$ cat src/rtl/da_tx_if.sv
// Stream and fx-bus signal bundle for the serial DAC transmitter.
// The transmitter is the slave on both the stream and the fx bus.
interface da_tx_if;
   logic [15:0] da_data;
   logic        da_vld;
   logic        da_rdy;
   logic [21:0] fx_waddr;
   logic        fx_wr;
   logic [7:0]  fx_data;
   logic        fx_rd;
   logic [21:0] fx_raddr;
   logic [7:0]  fx_q;

   modport master (
      output da_data, da_vld, fx_waddr, fx_wr, fx_data, fx_rd, fx_raddr,
      input  da_rdy, fx_q
   );

   modport slave (
      input  da_data, da_vld, fx_waddr, fx_wr, fx_data, fx_rd, fx_raddr,
      output da_rdy, fx_q
   );
endinterface

$ cat src/rtl/da_tx.sv
// Serial DAC transmitter: shifts 16-bit words MSB-first on cs_n/sclk/sdin,
// sourced from a valid/ready stream or from fx-bus data registers.
//
// state | meaning
// IDLE  | outputs idle, waiting for a stream word or a GO write
// SETUP | cs_n low, sclk high for H cycles before the first falling edge
// SHIFT | 16 bits, each sclk low H cycles then high H cycles
// HOLD  | cs_n low, sclk high for H cycles after bit 0
// GAP   | cs_n high for 2H cycles before the next frame may start
module da_tx #(
   parameter logic [7:0] DIV_DEFAULT = 8'd4,
   parameter int         FRAME_BITS  = 16
) (
   input  logic       clk_sys,
   input  logic       rst_n,
   input  logic [5:0] dev_id,
   da_tx_if.slave     bus,
   output logic       cs_n,
   output logic       sclk,
   output logic       sdin
);

   localparam logic [3:0] LAST_BIT = 4'(FRAME_BITS - 1);

   typedef enum logic [2:0] {
      IDLE  = 3'd0,
      SETUP = 3'd1,
      SHIFT = 3'd2,
      HOLD  = 3'd3,
      GAP   = 3'd4
   } state_t;

   state_t      state;
   logic [8:0]  tmr;
   logic [7:0]  h_lat;
   logic [14:0] shreg;
   logic [3:0]  bit_idx;

   logic [7:0]  dlo, dhi, div, cnt, rdata, q_r;
   logic        src, rdy_en;
   logic        wr_sel, rd_sel, busy, go, start, frame_done;
   logic [15:0] woff, roff, start_word;

   assign wr_sel     = bus.fx_wr && (bus.fx_waddr[21:16] == dev_id);
   assign rd_sel     = bus.fx_rd && (bus.fx_raddr[21:16] == dev_id);
   assign woff       = bus.fx_waddr[15:0];
   assign roff       = bus.fx_raddr[15:0];
   assign busy       = (state != IDLE);
   assign bus.da_rdy = rdy_en && !busy && !src;
   assign go         = wr_sel && (woff == 16'h0002) && bus.fx_data[1] && src && !busy;
   assign start      = go || (bus.da_vld && bus.da_rdy);
   assign start_word = src ? {dhi, dlo} : bus.da_data;
   assign frame_done = (state == HOLD) && (tmr == 9'd0);
   assign bus.fx_q   = q_r;

   always_comb begin
      rdata = 8'h00;
      case (roff)
         16'h0000: rdata = dlo;
         16'h0001: rdata = dhi;
         16'h0002: rdata = {7'b0, src};
         16'h0003: rdata = div;
         16'h0004: rdata = {6'b0, src, busy};
         16'h0005: rdata = cnt;
         default:  rdata = 8'h00;
      endcase
   end

   // rdy_en keeps da_rdy low while reset is asserted and until the first clock.
   always_ff @(posedge clk_sys or negedge rst_n) begin
      if (!rst_n) begin
         dlo    <= 8'h00;
         dhi    <= 8'h00;
         div    <= DIV_DEFAULT;
         src    <= 1'b0;
         cnt    <= 8'h00;
         q_r    <= 8'h00;
         rdy_en <= 1'b0;
      end else begin
         rdy_en <= 1'b1;
         if (wr_sel) begin
            case (woff)
               16'h0000: dlo <= bus.fx_data;
               16'h0001: dhi <= bus.fx_data;
               16'h0002: src <= bus.fx_data[0];
               16'h0003: div <= bus.fx_data;
               default:  ;
            endcase
         end
         if (wr_sel && (woff == 16'h0005))
            cnt <= 8'h00;
         else if (frame_done)
            cnt <= cnt + 8'd1;
         q_r <= rd_sel ? rdata : 8'h00;
      end
   end

   // Every phase timer loads H-1 (or 2H-1) and leaves its phase when it reaches 0.
   always_ff @(posedge clk_sys or negedge rst_n) begin
      if (!rst_n) begin
         state   <= IDLE;
         tmr     <= 9'd0;
         h_lat   <= 8'h00;
         shreg   <= 15'h0000;
         bit_idx <= 4'd0;
         cs_n    <= 1'b1;
         sclk    <= 1'b1;
         sdin    <= 1'b0;
      end else begin
         case (state)
            IDLE: begin
               if (start) begin
                  state   <= SETUP;
                  h_lat   <= div;
                  tmr     <= {1'b0, div};
                  shreg   <= start_word[14:0];
                  bit_idx <= LAST_BIT;
                  cs_n    <= 1'b0;
                  sdin    <= start_word[15];
               end
            end
            SETUP: begin
               if (tmr == 9'd0) begin
                  state <= SHIFT;
                  sclk  <= 1'b0;
                  tmr   <= {1'b0, h_lat};
               end else begin
                  tmr <= tmr - 9'd1;
               end
            end
            SHIFT: begin
               if (tmr != 9'd0) begin
                  tmr <= tmr - 9'd1;
               end else if (!sclk) begin
                  sclk <= 1'b1;
                  tmr  <= {1'b0, h_lat};
               end else if (bit_idx == 4'd0) begin
                  state <= HOLD;
                  tmr   <= {1'b0, h_lat};
               end else begin
                  sclk    <= 1'b0;
                  bit_idx <= bit_idx - 4'd1;
                  sdin    <= shreg[14];
                  shreg   <= {shreg[13:0], 1'b0};
                  tmr     <= {1'b0, h_lat};
               end
            end
            HOLD: begin
               if (tmr == 9'd0) begin
                  state <= GAP;
                  cs_n  <= 1'b1;
                  sdin  <= 1'b0;
                  tmr   <= {h_lat, 1'b1};
               end else begin
                  tmr <= tmr - 9'd1;
               end
            end
            GAP: begin
               if (tmr == 9'd0)
                  state <= IDLE;
               else
                  tmr <= tmr - 9'd1;
            end
            default: state <= IDLE;
         endcase
      end
   end

endmodule
$ cat src/flat_wrapper.sv
// flat-port wrapper written by rule: the top's interface ports become plain ports
module da_tx_flat 
#(
   parameter logic [7:0] DIV_DEFAULT = 8'd4,
   parameter int         FRAME_BITS  = 16
)
  (clk_sys, rst_n, dev_id, cs_n, sclk, sdin, bus_da_data, bus_da_vld, bus_fx_waddr, bus_fx_wr, bus_fx_data, bus_fx_rd, bus_fx_raddr, bus_da_rdy, bus_fx_q);
  da_tx_if bus_i ();
  input  logic clk_sys;
  input  logic rst_n;
  input  logic [5:0] dev_id;
  output logic cs_n;
  output logic sclk;
  output logic sdin;
  input wire logic [$bits(bus_i.da_data)-1:0] bus_da_data;
  input wire logic [$bits(bus_i.da_vld)-1:0] bus_da_vld;
  input wire logic [$bits(bus_i.fx_waddr)-1:0] bus_fx_waddr;
  input wire logic [$bits(bus_i.fx_wr)-1:0] bus_fx_wr;
  input wire logic [$bits(bus_i.fx_data)-1:0] bus_fx_data;
  input wire logic [$bits(bus_i.fx_rd)-1:0] bus_fx_rd;
  input wire logic [$bits(bus_i.fx_raddr)-1:0] bus_fx_raddr;
  output wire logic [$bits(bus_i.da_rdy)-1:0] bus_da_rdy;
  output wire logic [$bits(bus_i.fx_q)-1:0] bus_fx_q;
  assign bus_i.da_data = bus_da_data;
  assign bus_i.da_vld = bus_da_vld;
  assign bus_i.fx_waddr = bus_fx_waddr;
  assign bus_i.fx_wr = bus_fx_wr;
  assign bus_i.fx_data = bus_fx_data;
  assign bus_i.fx_rd = bus_fx_rd;
  assign bus_i.fx_raddr = bus_fx_raddr;
  assign bus_da_rdy = bus_i.da_rdy;
  assign bus_fx_q = bus_i.fx_q;
  da_tx #(.DIV_DEFAULT(DIV_DEFAULT), .FRAME_BITS(FRAME_BITS)) u_core (.clk_sys(clk_sys), .rst_n(rst_n), .dev_id(dev_id), .bus(bus_i), .cs_n(cs_n), .sclk(sclk), .sdin(sdin));
endmodule
$ cat config.mk
export PLATFORM = asap7
export DESIGN_NAME = da_tx_flat
export DESIGN_NICKNAME = d
export VERILOG_FILES = /design/src/rtl/da_tx_if.sv /design/src/rtl/da_tx.sv /design/src/flat_wrapper.sv
export SDC_FILE = /design/constraint.sdc
export NUM_CORES = 1
export LEC_CHECK = 0
export BUFFER_PORTS_ARGS = -buffer_cell BUFx4_ASAP7_75t_R
export CELL_PAD_IN_SITES_DETAIL_PLACEMENT = 0
export CELL_PAD_IN_SITES_GLOBAL_PLACEMENT = 1
export CORE_UTILIZATION = 35
export CORNER = BC
export DETAILED_ROUTE_END_ITERATION = 6
export HOLD_SLACK_MARGIN = 12.0
export PLACE_DENSITY_LB_ADDON = 0.1
export SETUP_SLACK_MARGIN = 15.0
export SYNTH_ARGS = -nofsm -noshare
export SYNTH_HDL_FRONTEND = slang
export SYNTH_SLANG_ARGS = --single-unit
$ cat constraint.sdc
# times in ps, capacitances in fF
create_clock -name clk_sys -period 440 [get_ports clk_sys]
set_input_delay 22 -clock clk_sys [delete_from_list [all_inputs] [get_ports clk_sys]]
set_output_delay 22 -clock clk_sys [all_outputs]
set_load 1 [all_outputs]
==> Word-level counts from Yosys, hierarchy flattened <==
Index checks and enable logic that the tools add are counted.
{ "word_totals": {"output_inout_bits": 12, "elab_cells": 122, "ff_bits": 84, "ram_bits": 0, "latch_bits": 0, "input_bits": 79, "mem_count": 0, "mem_bits_ro": 0} }
{ "classes": {"n_eq_ne": 24, "n_mux": 42, "n_shift": 0, "multipliers": 0, "n_reduce_logical": 38, "div_mod_pow": 0, "bitwise_logic": 0, "add_sub_neg": 3, "order_cmp": 0} }
{ "ops": {"columns": ["cell", "count"], "rows": [
  ["$eq A16 B2 Y1 const B", 4],
  ["$mux W15", 4],
  ["$eq A16 B3 Y1 const B", 3],
  ["$pmux W8 S6", 1],
  ["$mux W9", 5],
  ["$pmux W9 S5", 1],
  ["$eq A16 B1 Y1 const B", 2],
  ["$logic_not A16 Y1", 2],
  ["$pmux W15 S2", 1],
  ["$mux W8", 3],
  ["$mux W3", 7],
  ["$mux W16", 1],
  ["$mux W4", 4],
  ["$pmux W3 S5", 1],
  ["$eq A6 B6 Y1", 2],
  ["$logic_and A1 B1 Y1", 11],
  ["$mux W1", 10],
  ["$ne A2 B1 Y1 const B", 5],
  ["$reduce_and A2 Y1", 5],
  ["$logic_not A9 Y1", 1],
  ["$reduce_and A3 Y1", 3],
  ["$reduce_bool A9 Y1", 1],
  ["$sub A9 B1 Y9 const B", 1],
  ["$add A8 B1 Y8 const B", 1],
  ["other kinds (18)", 28]
]} }

==> Logic depth before layout (Yosys ltp) <==
Gate-level depths: netlist (run 1).
{ "logic_depth": {"word_depth": 9, "mapped_depth": 9, "mapped_depth_nobuf": 6} }

==> Least setup slack after synthesis (run 1) <==
No wires, ideal clock.
{ "synth_timing": {"path_type": "register to register", "startpoint": "register u_core.tmr[0]", "endpoint": "register u_core.bit_idx[1]", "arrival_ps": 230.1, "path_buffers": 2, "period_less_slack_ps": 244.7, "stages_incl_launch_ff": 9, "required_time_ps": 425.3, "path_slack_ps": 195.3, "setup_ps": 14.7, "path_cell_list": "DFFASRHQNx1 -> AND5x2 -> AND3x1 -> BUFx3 -> AO21x1 -> AND2x2 -> BUFx2 -> OA21x2 -> OA22x2"} }
{ "synth_via": {"elab_chain_cells": 3} }
{ "synth_lines": {"columns": ["item", "line_no", "rtl"], "rows": [
  ["start: declaration", "da_tx.sv:34", "logic [8:0] tmr;"],
  ["start signal: assignment", "da_tx.sv:115", "tmr <= {1'b0, div};"],
  ["start signal: assignment", "da_tx.sv:126", "tmr <= {1'b0, h_lat};"],
  ["start signal: assignment", "da_tx.sv:128", "tmr <= tmr - 9'd1;"],
  ["$reduce_bool A9 Y1", "da_tx.sv:132", "if (tmr != 9'd0) begin"],
  ["$ne A2 B2 Y1 (no source line)", null, null],
  ["$reduce_and A5 Y1 (no source line)", null, null],
  ["end signal: assignment", "da_tx.sv:142", "bit_idx <= bit_idx - 4'd1;"],
  ["end: declaration", "da_tx.sv:37", "logic [3:0] bit_idx;"]
]} }
No other way between the ends.
A chain may end at the register's enable or synchronous reset.

==> Worst setup path in the final report (run 1) <==
{ "layout_timing": {"startpoint": "register u_core.state[2]", "endpoint": "register u_core.shreg[0]"} }
{ "layout_via": {"elab_chain_cells": 8, "word_cells_on_any_way": 16, "classes_between": "eq/ne: 5; mux: 1; reduce/logical: 10"} }
{ "layout_lines": {"columns": ["item", "line_no", "rtl"], "rows": [
  ["start: declaration", "da_tx.sv:33", "state_t state;"],
  ["start signal: assignment", "da_tx.sv:101", "state <= IDLE;"],
  ["start signal: assignment", "da_tx.sv:113", "state <= SETUP;"],
  ["start signal: assignment", "da_tx.sv:124", "state <= SHIFT;"],
  ["$reduce_bool A3 Y1", "da_tx.sv:48", "assign busy = (state != IDLE);"],
  ["$logic_not A1 Y1", "da_tx.sv:49, da_tx.sv:50", null],
  ["$logic_and A1 B1 Y1 (2 in a row)", "da_tx.sv:49", "assign bus.da_rdy = rdy_en && !busy && !src;"],
  ["$logic_and A1 B1 Y1", "da_tx.sv:51", "assign start = go || (bus.da_vld && bus.da_rdy);"],
  ["$logic_or A1 B1 Y1", "da_tx.sv:51", null],
  ["$ne A2 B1 Y1 (no source line)", null, null],
  ["$reduce_and A5 Y1 (no source line)", null, null],
  ["end signal: assignment", "da_tx.sv:116", "shreg <= start_word[14:0];"],
  ["end signal: assignment", "da_tx.sv:144", "shreg <= {shreg[13:0], 1'b0};"],
  ["end: declaration", "da_tx.sv:36", "logic [14:0] shreg;"]
]} }
Several ways; a longest one is shown, not always the timed one.

==> results of run 1 <==
## synth_stat cells, types with 7 or more instances
master / instances
NOR2x1: 12
DFFASRHQNx1: 84
AOI21x1: 31
AO21x1: 43
AO32x1: 8
OR3x1: 9
INVx1: 54
OA21x2: 36
AND3x1: 18
XOR2x2: 13
NAND2x1: 55
OAI21x1: 10
OR4x1: 22
OA211x2: 35
OA222x2: 8
OR2x2: 14
XNOR2x2: 7
BUFx2: 17
OAI22x1: 7
AND2x2: 16
## worst register-to-register path: cells and delay by family, from the launching register on
| family | cells | stage delay, ps |
|---|---|---|
| simple gates | 4 | 138 |
| compound gates | 2 | 122 |
| flops | 1 | 77 |
## flip-flops by register name, indices dropped and copies added, names as in the netlist
name,cells
u_core.rdy_en,1
u_core.bus.fx_q,8
u_core.bit_idx,4
u_core.cs_n,1
u_core.dlo,8
u_core.div,8
u_core.src,1
u_core.dhi,8
u_core.shreg,15
u_core.sclk,1
u_core.cnt,8
u_core.state,3
u_core.sdin,1
u_core.tmr,9
u_core.h_lat,8
## area by class of cell
class                           count  area share
Multi-Input combinational cell    373       0.427
Sequential cell                    84       0.338
Timing Repair Buffer              115       0.117
Tie cell                           85      0.0395
Tap cell                          108      0.0335
Inverter                           54      0.0251
Clock buffer                        9     0.00976
Clock inverter                      7     0.00960
## logic make-up (layout without fill, tap and decap cells)
kind of cell,after synthesis,after routing,synth area share
flip-flops,84,84,0.413
XOR/XNOR,20,20,0.0416
AND/OR/NAND/NOR,160,160,0.194
other,1,85,0.000567
AO/OA/AOI/OAI,193,193,0.285
buffers and inverters,83,185,0.0649
## worst min-delay path by stage
stage	start	endpoint	slack [ps]	cells past startpoint
CTS	bus_fx_raddr[1]	u_core.bus.fx_q[1]$_DFF_PN0_	13	4
global route	bus_fx_data[6]	u_core.dhi[6]$_DFFE_PN0P_	12	4
detailed placement	u_core.shreg[2]$_DFFE_PN0P_	u_core.shreg[2]$_DFFE_PN0P_	39	1
floorplan	rst_n	u_core.cs_n$_DFFE_PN1P_	-4	0
finish	rst_n	u_core.shreg[5]$_DFFE_PN0P_	8	3
global placement	u_core.shreg[2]$_DFFE_PN0P_	u_core.shreg[2]$_DFFE_PN0P_	39	1
## repair_timing
| action | in CTS | in global routing |
|---|---|---|
| hold buffers | 22 | 2 |
| endpoints found under the setup margin | 0 | 0 |
| hold endpoints to repair | 97 | 19 |
## metrics by stage
stage / instances / total power [mW] / instance area [sq um] / worst slack, ps / hold WS (ps)
after floorplan: 625 / 0.527 / 80.8 / 195 / -3.79
after global placement: 795 / 0.568 / 90.5 / 118 / 39.2
after detailed placement: 795 / 0.569 / 90.5 / 113 / 39.5
after global routing: 835 / 0.773 / 94.1 / 88.9 / 12.3
final: 835 / 0.746 / 94.1 / 98.7 / 8.47
after CTS: 833 / 0.749 / 94.0 / 108 / 12.7
## metal layers
metal	wire, microns	share of wire	up-vias
M4	120	0.064	78
M1	-	-	2217
M7	0	0	-
M6	0	0	0
M5	82	0.044	0
M2	775	0.41	3400
M3	899	0.48	315
## power by group
| part | total (mW) | internal (mW) | leakage (nW) | switching (mW) |
|---|---|---|---|---|
| Clock | 0.180 | 0.0617 | 1.22 | 0.118 |
| Sequential | 0.277 | 0.254 | 10.2 | 0.0228 |
| Combinational | 0.289 | 0.138 | 43.2 | 0.151 |
| Total | 0.746 | 0.454 | 54.7 | 0.291 |
==> metrics.yaml, run 1 <==
floorplan:
  die_h_microns: 16.8
  pin_count: 91
  num_rows: 54
  core_sq_um: 216
  die_w_microns: 16.8
  die_area_sq_um: 284
  start_util: 0.357
clocking:
  cts_sinks: 84
  root_buffer: "BUFx4"
  cts_buffers: 9
  htree_levels: 3
  clk_pin_slew_ps: 22
  cts_tree: "done"
  clk_latency_ps: 51
  cts_resized: 0
  cts_setup_buffers: 0
  cts_buffer_depth: 2
synthesis:
  netlist_instances: 541
  synth_seq_cells: 84
  synth_ff_type: "DFFASRHQNx1"
  synth.distinct_cells: 39
  synthArstFlopShare: 1.00
  synthTopCellsByArea: "DFFASRHQNx1 41%, NAND2x1 6.2%, OA211x2 5.3%, AO21x1 4.9%, OA21x2 4.8%"
  syn_area_sq_um: 77.1
  ys_warn_count: 1
  yosys.area.top_type: "DFFASRHQNx1"
  ys_seq_area_frac: 0.413
  post_synth.cell_area_avg_sq_um: 0.142
  synth_top_cell_area_share: 0.413
global_route:
  grt_pass1_wl_mm: 2.87
  gr-usage-m4: 0.0223
  globalRoutem2Util: 0.191
  busiest_layer: "M2"
  grt_overflow_total: 0
  use_m3: 0.157
  grt_pass1_vias: 5488
  grt_use_total: 0.0803
  grt_max_degree: 85
cells_and_area:
  final_common_cell: "BUFx4"
  syn2layout_area_growth_pct: 22.1
  layout.nets: 801
  regArea_sq_um: 31.8
  utilization: 0.436
  multi_input_area_sq_um: 40.2
  drive_gt1_frac: 0.367
  mostFrequentLayoutCells: "99 x BUFx4, 85 x TIEHIx1, 84 x DFFASRHQNx1, 55 x NAND2x1, 54 x INVx1"
  antennaDiodeCount: 0
  fillCellCount: 1105
setup_path:
  path_class: "flip-flop to flip-flop"
  arrival_ps: 386
  path_common_cell: "OR4x1"
  setup.worst_path.start_class: "flip-flop"
  r2r-end: "u_core.shreg[0]$_DFFE_PN0P_"
  slowest_stage: "DFFASRHQNx1"
  worstReg2RegStart: "u_core.state[2]$_DFFE_PN0P_"
  endpoint: "u_core.shreg[0]$_DFFE_PN0P_"
  crit_fanout: 23
  crit_start: "u_core.state[2]$_DFFE_PN0P_"
  worstRegToRegCells: 6
  critPathRequiredTime_ps: 485
  crit_buf_inv: 0
  r2r_slack_ps: 99
  end_kind: "flip-flop"
  path_delay_family: "simple AND/OR/NAND/NOR gates"
  crit_chain: "NAND2x1 -> OR4x1 -> OR4x1 -> OR3x2 -> AO21x1 -> AO32x1"
  slowest_delay_ps: 77
  cp.depth: 6
sta:
  rsz0062_at_grt: "false"
  fin_crit_sh: 0.776
  finalSetupViolations: 0
  fmax_mhz: 2930
  skew_ps: 4.39
  fin_setup_tns_ps: 0
  layout_min_cycle_time_ps: 341
  relSlewSlack: 0.293
  worstMarginPinSlew_ps: 226
  slew_viol_final: 0
  finalHoldViolCount: 0
route:
  vias_per_cell: 7.20
  drt_pass1_iterations: 2
  finalWirelength_mm: 1.88
  ant_nets: 0
  dr_total_vias: 6010
  routedWlPerCell_microns: 2.25
  drc: 0
  drtIter0Drc: 109
power_and_ir_drop:
  p_leak_nw: 54.7
  power_density_nw_per_um2: 7920
  ir_drop_v: 0.00264
placed_design:
  dp_hpwl_mm: 1.44
  port_buffers: 90
  routabilityCongestion: 0.563
status:
  status: "completed"
worst_hold_path:
  hold_path_class: "input port to asynchronous set/reset pin"
job:
  cap_violations: 0
Note: power is estimated with default switching activity, not from simulation.
==> run 2, diff against run 1 <==
ABC_AREA = 1   (was default)
clock period = 350 ps   (was 440 ps; I/O delays follow)
==> metrics.yaml, run 2 <==
sta:
  worstMarginPinSlew_ps: 134  # -92.4 ps
  fin_setup_tns_ps: 0  # unchanged
  finalSetupViolations: 0  # unchanged
  rsz0062_at_grt: "false"
  slew_viol_final: 0  # unchanged
  layout_min_cycle_time_ps: 287  # -54.7 ps
  relSlewSlack: 0.582  # +0.289
  skew_ps: 4.26  # -0.132 ps
  finalHoldViolCount: 0  # unchanged
  fin_crit_sh: 0.819  # +0.0430
  fmax_mhz: 3490  # +19%
cells_and_area:
  final_common_cell: "INVx1"
  multi_input_area_sq_um: 50.6  # +26%
  fillCellCount: 1371  # +24%
  mostFrequentLayoutCells: "119 x INVx1, 99 x BUFx4, 97 x NAND2x1, 85 x TIEHIx1, 84 x DFFASRHQNx1"
  largest_reg_flops: 15  # unchanged
  top_register: "u_core.shreg"
  antennaDiodeCount: 0  # unchanged
  utilization: 0.425  # -0.0115
  syn2layout_area_growth_pct: 19.9
  regArea_sq_um: 31.8  # unchanged
  layout.nets: 969  # +21%
  drive_gt1_frac: 0.263  # -0.105
  largestRegisters: "u_core.shreg (15), u_core.tmr (9)"
synthesis:
  synth.most_common_cell: "INVx1"
  synth_top_cells_by_count: "119 x INVx1, 97 x NAND2x1, 84 x DFFASRHQNx1, 68 x NOR2x1, 66 x OAI21x1"
  synth.distinct_cells: 39  # unchanged
  ys_seq_area_frac: 0.352  # -0.0613
  yosys.area.top_type: "DFFASRHQNx1"
  syn_area_sq_um: 90.5  # +17%
  synthArstFlopShare: 1.00  # unchanged
  ys_warn_count: 1  # unchanged
  synth_top_cell_area_share: 0.352  # -0.0613
  synth_ff_type: "DFFASRHQNx1"
  synth_seq_cells: 84  # unchanged
  netlist_instances: 704  # +30%
  synthTopCellsByArea: "DFFASRHQNx1 35%, NAND2x1 9.4%, OAI21x1 8.5%, NOR2x1 6.6%, INVx1 5.7%"
  post_synth.cell_area_avg_sq_um: 0.129  # -9.8%
floorplan:
  die_area_sq_um: 327  # +15%
  die_h_microns: 18.1  # +7.4%
  pin_count: 91  # unchanged
  die_w_microns: 18.1  # +7.4%
  start_util: 0.354  # -0.00299
  num_rows: 59  # +9.3%
  core_sq_um: 255  # +18%
route:
  wl_m4_microns: 120  # unchanged
  drc: 0  # unchanged
  wl_m3_mm: 1.04  # +15%
  dr_total_vias: 6521  # +8.5%
  routedWlPerCell_microns: 2.08  # -7.7%
  finalWirelength_mm: 2.10  # +12%
  ant_nets: 0  # unchanged
  vias_per_cell: 6.44  # -11%
  drt_pass1_iterations: 3  # +1
  top_layer: "M5"
  drtIter0Drc: 103  # -5.5%
  wl_m2_microns: 870  # +12%
setup_path:
  setup.worst_path.start_class: "flip-flop"
  path_class: "flip-flop to flip-flop"
  crit_fanout: 18  # -22%
  end_kind: "flip-flop"
  critPathRequiredTime_ps: 397  # -87 ps
  arrival_ps: 334  # -52 ps
global_route:
  grt_use_total: 0.0804  # +0.000143
  grt_pass1_wl_mm: 3.28  # +14%
  grt_overflow_total: 0  # unchanged
  grt_max_degree: 37  # -56%
  grt_pass1_vias: 6267  # +14%
clocking:
  clk_latency_ps: 51  # about the same
  clk_pin_slew_ps: 23  # about the same
  cts_setup_buffers: 0  # unchanged
  cts_sinks: 84  # unchanged
  cts_tree: "done"
  cts_buffers: 9  # unchanged
  htree_levels: 3  # unchanged
  cts_buffer_depth: 2  # unchanged
  root_buffer: "BUFx4"
placed_design:
  dp_hpwl_mm: 1.64  # +14%
  routabilityCongestion: 0.579  # +2.9%
  port_buffers: 90  # unchanged
job:
  cap_violations: 0  # unchanged
power_and_ir_drop:
  p_leak_nw: 57.3  # +4.9%
  ir_drop_v: 0.00821  # +210%
  power_density_nw_per_um2: 17900  # +130%
status:
  status: "completed"
worst_hold_path:
  hold_path_class: "input port to asynchronous set/reset pin"
## run 2: changes by cell type after synthesis, moves of 7 or more
cell and change:
OAI21x1 +56, OR3x1 -7, NAND3x1 +25, AO32x1 -7, OA222x2 -8, NOR2x1 +56
OR2x2 -13, NAND2x2 +20, INVx1 +65, OA21x2 -16, NAND2x1 +42, OR4x1 -17
OA211x2 -19
## run 2: cell type report
cell class,instances,area share
multi-input cells,467,0.466
clock buffers,11,0.0122
repair buffers,119,0.105
well taps,118,0.0317
inverters,124,0.0506
tie cells,85,0.0343
clock inverters,5,0.00645
flip-flops and latches,84,0.293
## run 2: metal layers
| metal | vias to the layer above | GRT usage |
|---|---|---|
| M1 | 2549 | - |
| M2 | 3675 | 0.183 |
| M3 | 237 | 0.164 |
| M4 | 60 | 0.0223 |
| M5 | 0 | 0.0245 |
| M6 | 0 | 0 |
| M7 | - | 0 |
## run 2: logic make-up after synthesis
family / count (synthesis) / share of synthesized area
simple gates: 264 / 0.297
compound gates: 187 / 0.234
buf+inv: 152 / 0.0887
flops: 84 / 0.352
xor+xnor: 16 / 0.0283
other cells: 1 / 0.000483
## run 2: repair_timing
item | in CTS | in global routing
endpoints found under the hold margin | 90 | 0
gates resized for setup | 0 | 0
hold buffers | 22 | 0
## run 2: power breakdown
| part | total (mW) | internal, mW | switching [mW] | leakage [nW] |
|---|---|---|---|---|
| sequential | 0.469 | 0.399 | 0.0703 | 9.06 |
| clock | 0.250 | 0.105 | 0.145 | 1.45 |
| combinational | 1.22 | 0.446 | 0.777 | 46.8 |
| total | 1.94 | 0.950 | 0.992 | 57.3 |
## run 2: worst paths after layout
path | start | cells past startpoint | slack (ps) | to
min reg2reg | u_core.tmr[8]$_DFFE_PN0P_ | 1 | 40 | u_core.tmr[8]$_DFFE_PN0P_
max in group asynchronous | rst_n | 5 | 262 | u_core.bus.fx_q[6]$_DFF_PN0_
min | rst_n | 4 | 14 | u_core.h_lat[1]$_DFFE_PN0P_
max reg2reg | u_core.tmr[1]$_DFFE_PN0P_ | 10 | 63 | u_core.tmr[0]$_DFFE_PN0P_
max | u_core.tmr[1]$_DFFE_PN0P_ | 10 | 63 | u_core.tmr[0]$_DFFE_PN0P_
min in group clk_sys | bus_fx_data[7] | 5 | 16 | u_core.dlo[7]$_DFFE_PN0P_
## run 2: worst max-delay path, stage by stage (launching register included)
cell and delay (ps):
DFFASRHQNx1 52, NAND2x1 24, NOR2x2 18, NAND2x2 17
NOR2x2 31, INVx2 38, AOI21x1 15, INVx1 12
OAI21x1 32, NAND2x1 22, OAI21x1 10
## run 2: per-stage QoR
stage / worst slack (ps) / power, mW / cells / hold slack (ps) / area [sq um]
after floorplan: 125 / 1.60 / 788 / -8.29 / 94.2
after global placement: 72.8 / 1.69 / 975 / 39.1 / 105
after detailed placement: 67.7 / 1.70 / 975 / 39.2 / 105
after CTS: 66.2 / 1.95 / 1013 / 14.5 / 109
after global routing: 49.5 / 2.02 / 1013 / 14.5 / 109
final: 63.5 / 1.94 / 1013 / 14.3 / 109
==> run 3, diff against run 2 <==
clock period = 255 ps   (was 350 ps; I/O delays follow)
==> metrics.yaml, run 3 (synthesis results as in run 2) <==
sta:
  skew_ps: 4.61  # +0.356 ps
  fin_crit_sh: 0.904  # +0.0848
  fin_setup_tns_ps: 0  # unchanged
  worstMarginPinSlew_ps: 182  # +48.2 ps
  relSlewSlack: 0.431  # -0.151
  layout_min_cycle_time_ps: 230  # -56.1 ps
  finalSetupViolations: 0  # unchanged
  fmax_mhz: 4340  # +24%
  rsz0062_at_grt: "false"
  slew_viol_final: 0  # unchanged
  finalHoldViolCount: 0  # unchanged
setup_path:
  setup.worst_path.start_class: "flip-flop"
  arrival_ps: 266  # -68 ps
  worstRegToRegCells: 9  # -1
  path_class: "flip-flop to flip-flop"
  crit_chain: "BUFx3 -> AND2x2 -> NOR2x1 -> OAI21x1 -> NAND2x1 -> AO21x1 -> AOI21x1 -> NAND2x1 -> OAI21x1"
  critPathRequiredTime_ps: 291  # -107 ps
  crit_fanout: 6  # -12
  slowest_stage: "DFFASRHQNx1"
  slowest_delay_ps: 54  # +3 ps
  end_kind: "flip-flop"
power_and_ir_drop:
  p_leak_nw: 60.4  # +5.4%
  ir_drop_v: 0.0106  # +29%
  power_density_nw_per_um2: 25200  # +41%
route:
  dr_total_vias: 6647  # +1.9%
  drc: 0  # unchanged
  vias_per_cell: 6.34  # -1.5%
  routedWlPerCell_microns: 2.03  # -2.2%
  finalWirelength_mm: 2.13  # +1.2%
  ant_nets: 0  # unchanged
  drt_pass1_iterations: 4  # +1
  drtIter0Drc: 140  # +36%
cells_and_area:
  layout.nets: 1004  # +3.6%
  mostFrequentLayoutCells: "118 x INVx1, 99 x BUFx4, 97 x NAND2x1, 85 x TIEHIx1, 84 x DFFASRHQNx1"
  largestRegisters: "u_core.shreg (15), u_core.tmr (9)"
  drive_gt1_frac: 0.291  # +0.0288
  utilization: 0.438  # +0.0127
  syn2layout_area_growth_pct: 23.5
  fillCellCount: 1366  # -0.36%
  largest_reg_flops: 15  # unchanged
  fin_cells: 1048  # +3.5%
  final_common_cell: "INVx1"
  antennaDiodeCount: 0  # unchanged
  top_register: "u_core.shreg"
global_route:
  grt_pass1_wl_mm: 3.34  # +1.9%
  globalRoutem2Util: 0.191  # +0.00854
  busiest_layer: "M2"
  grt_max_degree: 53  # +43%
  gr-usage-m4: 0.0212  # -0.00108
  grt_overflow_total: 0  # unchanged
  use_m3: 0.170  # +0.00571
  grt_use_total: 0.0816  # +0.00116
  grt_pass1_vias: 6381  # +1.8%
clocking:
  htree_levels: 3  # unchanged
  clk_pin_slew_ps: 22  # about the same
  cts_sinks: 84  # unchanged
  root_buffer: "BUFx4"
  cts_tree: "done"
  cts_buffer_depth: 2  # unchanged
  clk_latency_ps: 51  # about the same
  cts_buffers: 9  # unchanged
job:
  cap_violations: 0  # unchanged
worst_hold_path:
  hold_path_class: "input port to flip-flop"
  holdPathStages: 5
placed_design:
  port_buffers: 90  # unchanged
  routabilityCongestion: 0.583  # +0.55%
  dpl.cell_count: 993  # +1.8%
  dp_hpwl_mm: 1.69  # +2.9%
floorplan:
  num_rows: 59  # unchanged
  die_h_microns: 18.1  # unchanged
  die_area_sq_um: 327  # unchanged
  start_util: 0.354  # unchanged
  die_w_microns: 18.1  # unchanged
  core_sq_um: 255  # unchanged
  pin_count: 91  # unchanged
status:
  status: "completed"
==> run 3: changes by cell type in the layout (fill, tap and decap cells not counted) <==
cell    previous run  this run
BUFx6f             0         6
INVx1            119       118
BUFx2             22        35
INVx5              2         3
BUFx3              7        23
INVx2              5         6
INVx4              2         1
==> run 3: report_power, final <==
part	total [mW]	internal [mW]	switching (mW)	leakage, nW
registers	0.625	0.548	0.0768	9.06
logic	1.85	0.728	1.12	49.9
clock network	0.344	0.145	0.200	1.47
==> run 3: per-stage QoR <==
| step | instance area (sq um) | worst slack (ps) | total power [mW] | hold WS [ps] |
|---|---|---|---|---|
| CTS | 112 | 16.0 | 2.83 | 12.2 |
| global route | 112 | 15.4 | 2.93 | 12.5 |
| global placement | 107 | 18.3 | 2.44 | 36.6 |
| finish | 112 | 24.6 | 2.82 | 12.3 |
| detailed placement | 107 | 15.2 | 2.45 | 36.2 |
| floorplan | 94.2 | 30.0 | 2.19 | -13.0 |
==> run 3: critical path: cells and delay by family (launching register included) <==
kind | cells | cell delay (ps)
DFF | 1 | 54
AOI/OAI and AO/OA | 4 | 72
buffers and inverters | 1 | 22
and+or+nand+nor | 4 | 66
==> run 3: final timing paths <==
path / startpoint / to / slack, ps
worst max-delay path: u_core.state[1]$_DFFE_PN0P_ / u_core.state[0]$_DFFE_PN0P_ / 25
min in group asynchronous: rst_n / u_core.div[2]$_DFFE_PN1P_ / 23
worst max register to register: u_core.state[1]$_DFFE_PN0P_ / u_core.state[0]$_DFFE_PN0P_ / 25
worst min-delay path: bus_fx_data[5] / u_core.dlo[5]$_DFFE_PN0P_ / 12
worst min register to register: u_core.tmr[8]$_DFFE_PN0P_ / u_core.tmr[8]$_DFFE_PN0P_ / 39
max in group asynchronous: rst_n / u_core.sclk$_DFFE_PN1P_ / 132
==> run 3: metal layers <==
layer,vias up,routed length [microns]
M7,-,0
M6,0,0
M5,0,40
M4,47,145
M3,287,1080
M2,3694,861
M1,2619,-
==> run 3: area by class of cell <==
cell class,count,area [sq um],area share
Clock buffer,11,1.33,0.0119
Clock inverter,5,0.714,0.00639
Inverter,124,5.51,0.0493
Multi-Input combinational cell,467,50.6,0.453
Sequential cell,84,31.8,0.285
Tap cell,118,3.44,0.0308
Tie cell,85,3.72,0.0333
Timing Repair Buffer,154,14.6,0.131
==> run 3: what timing repair did <==
item	4_1_cts	5_1_grt
gates cloned	0	0
hold buffers	35	0
hold endpoints to repair	80	0
setup endpoints to repair	11	22
setup buffers	2	2
resized for setup	1	0
pin swaps	0	1
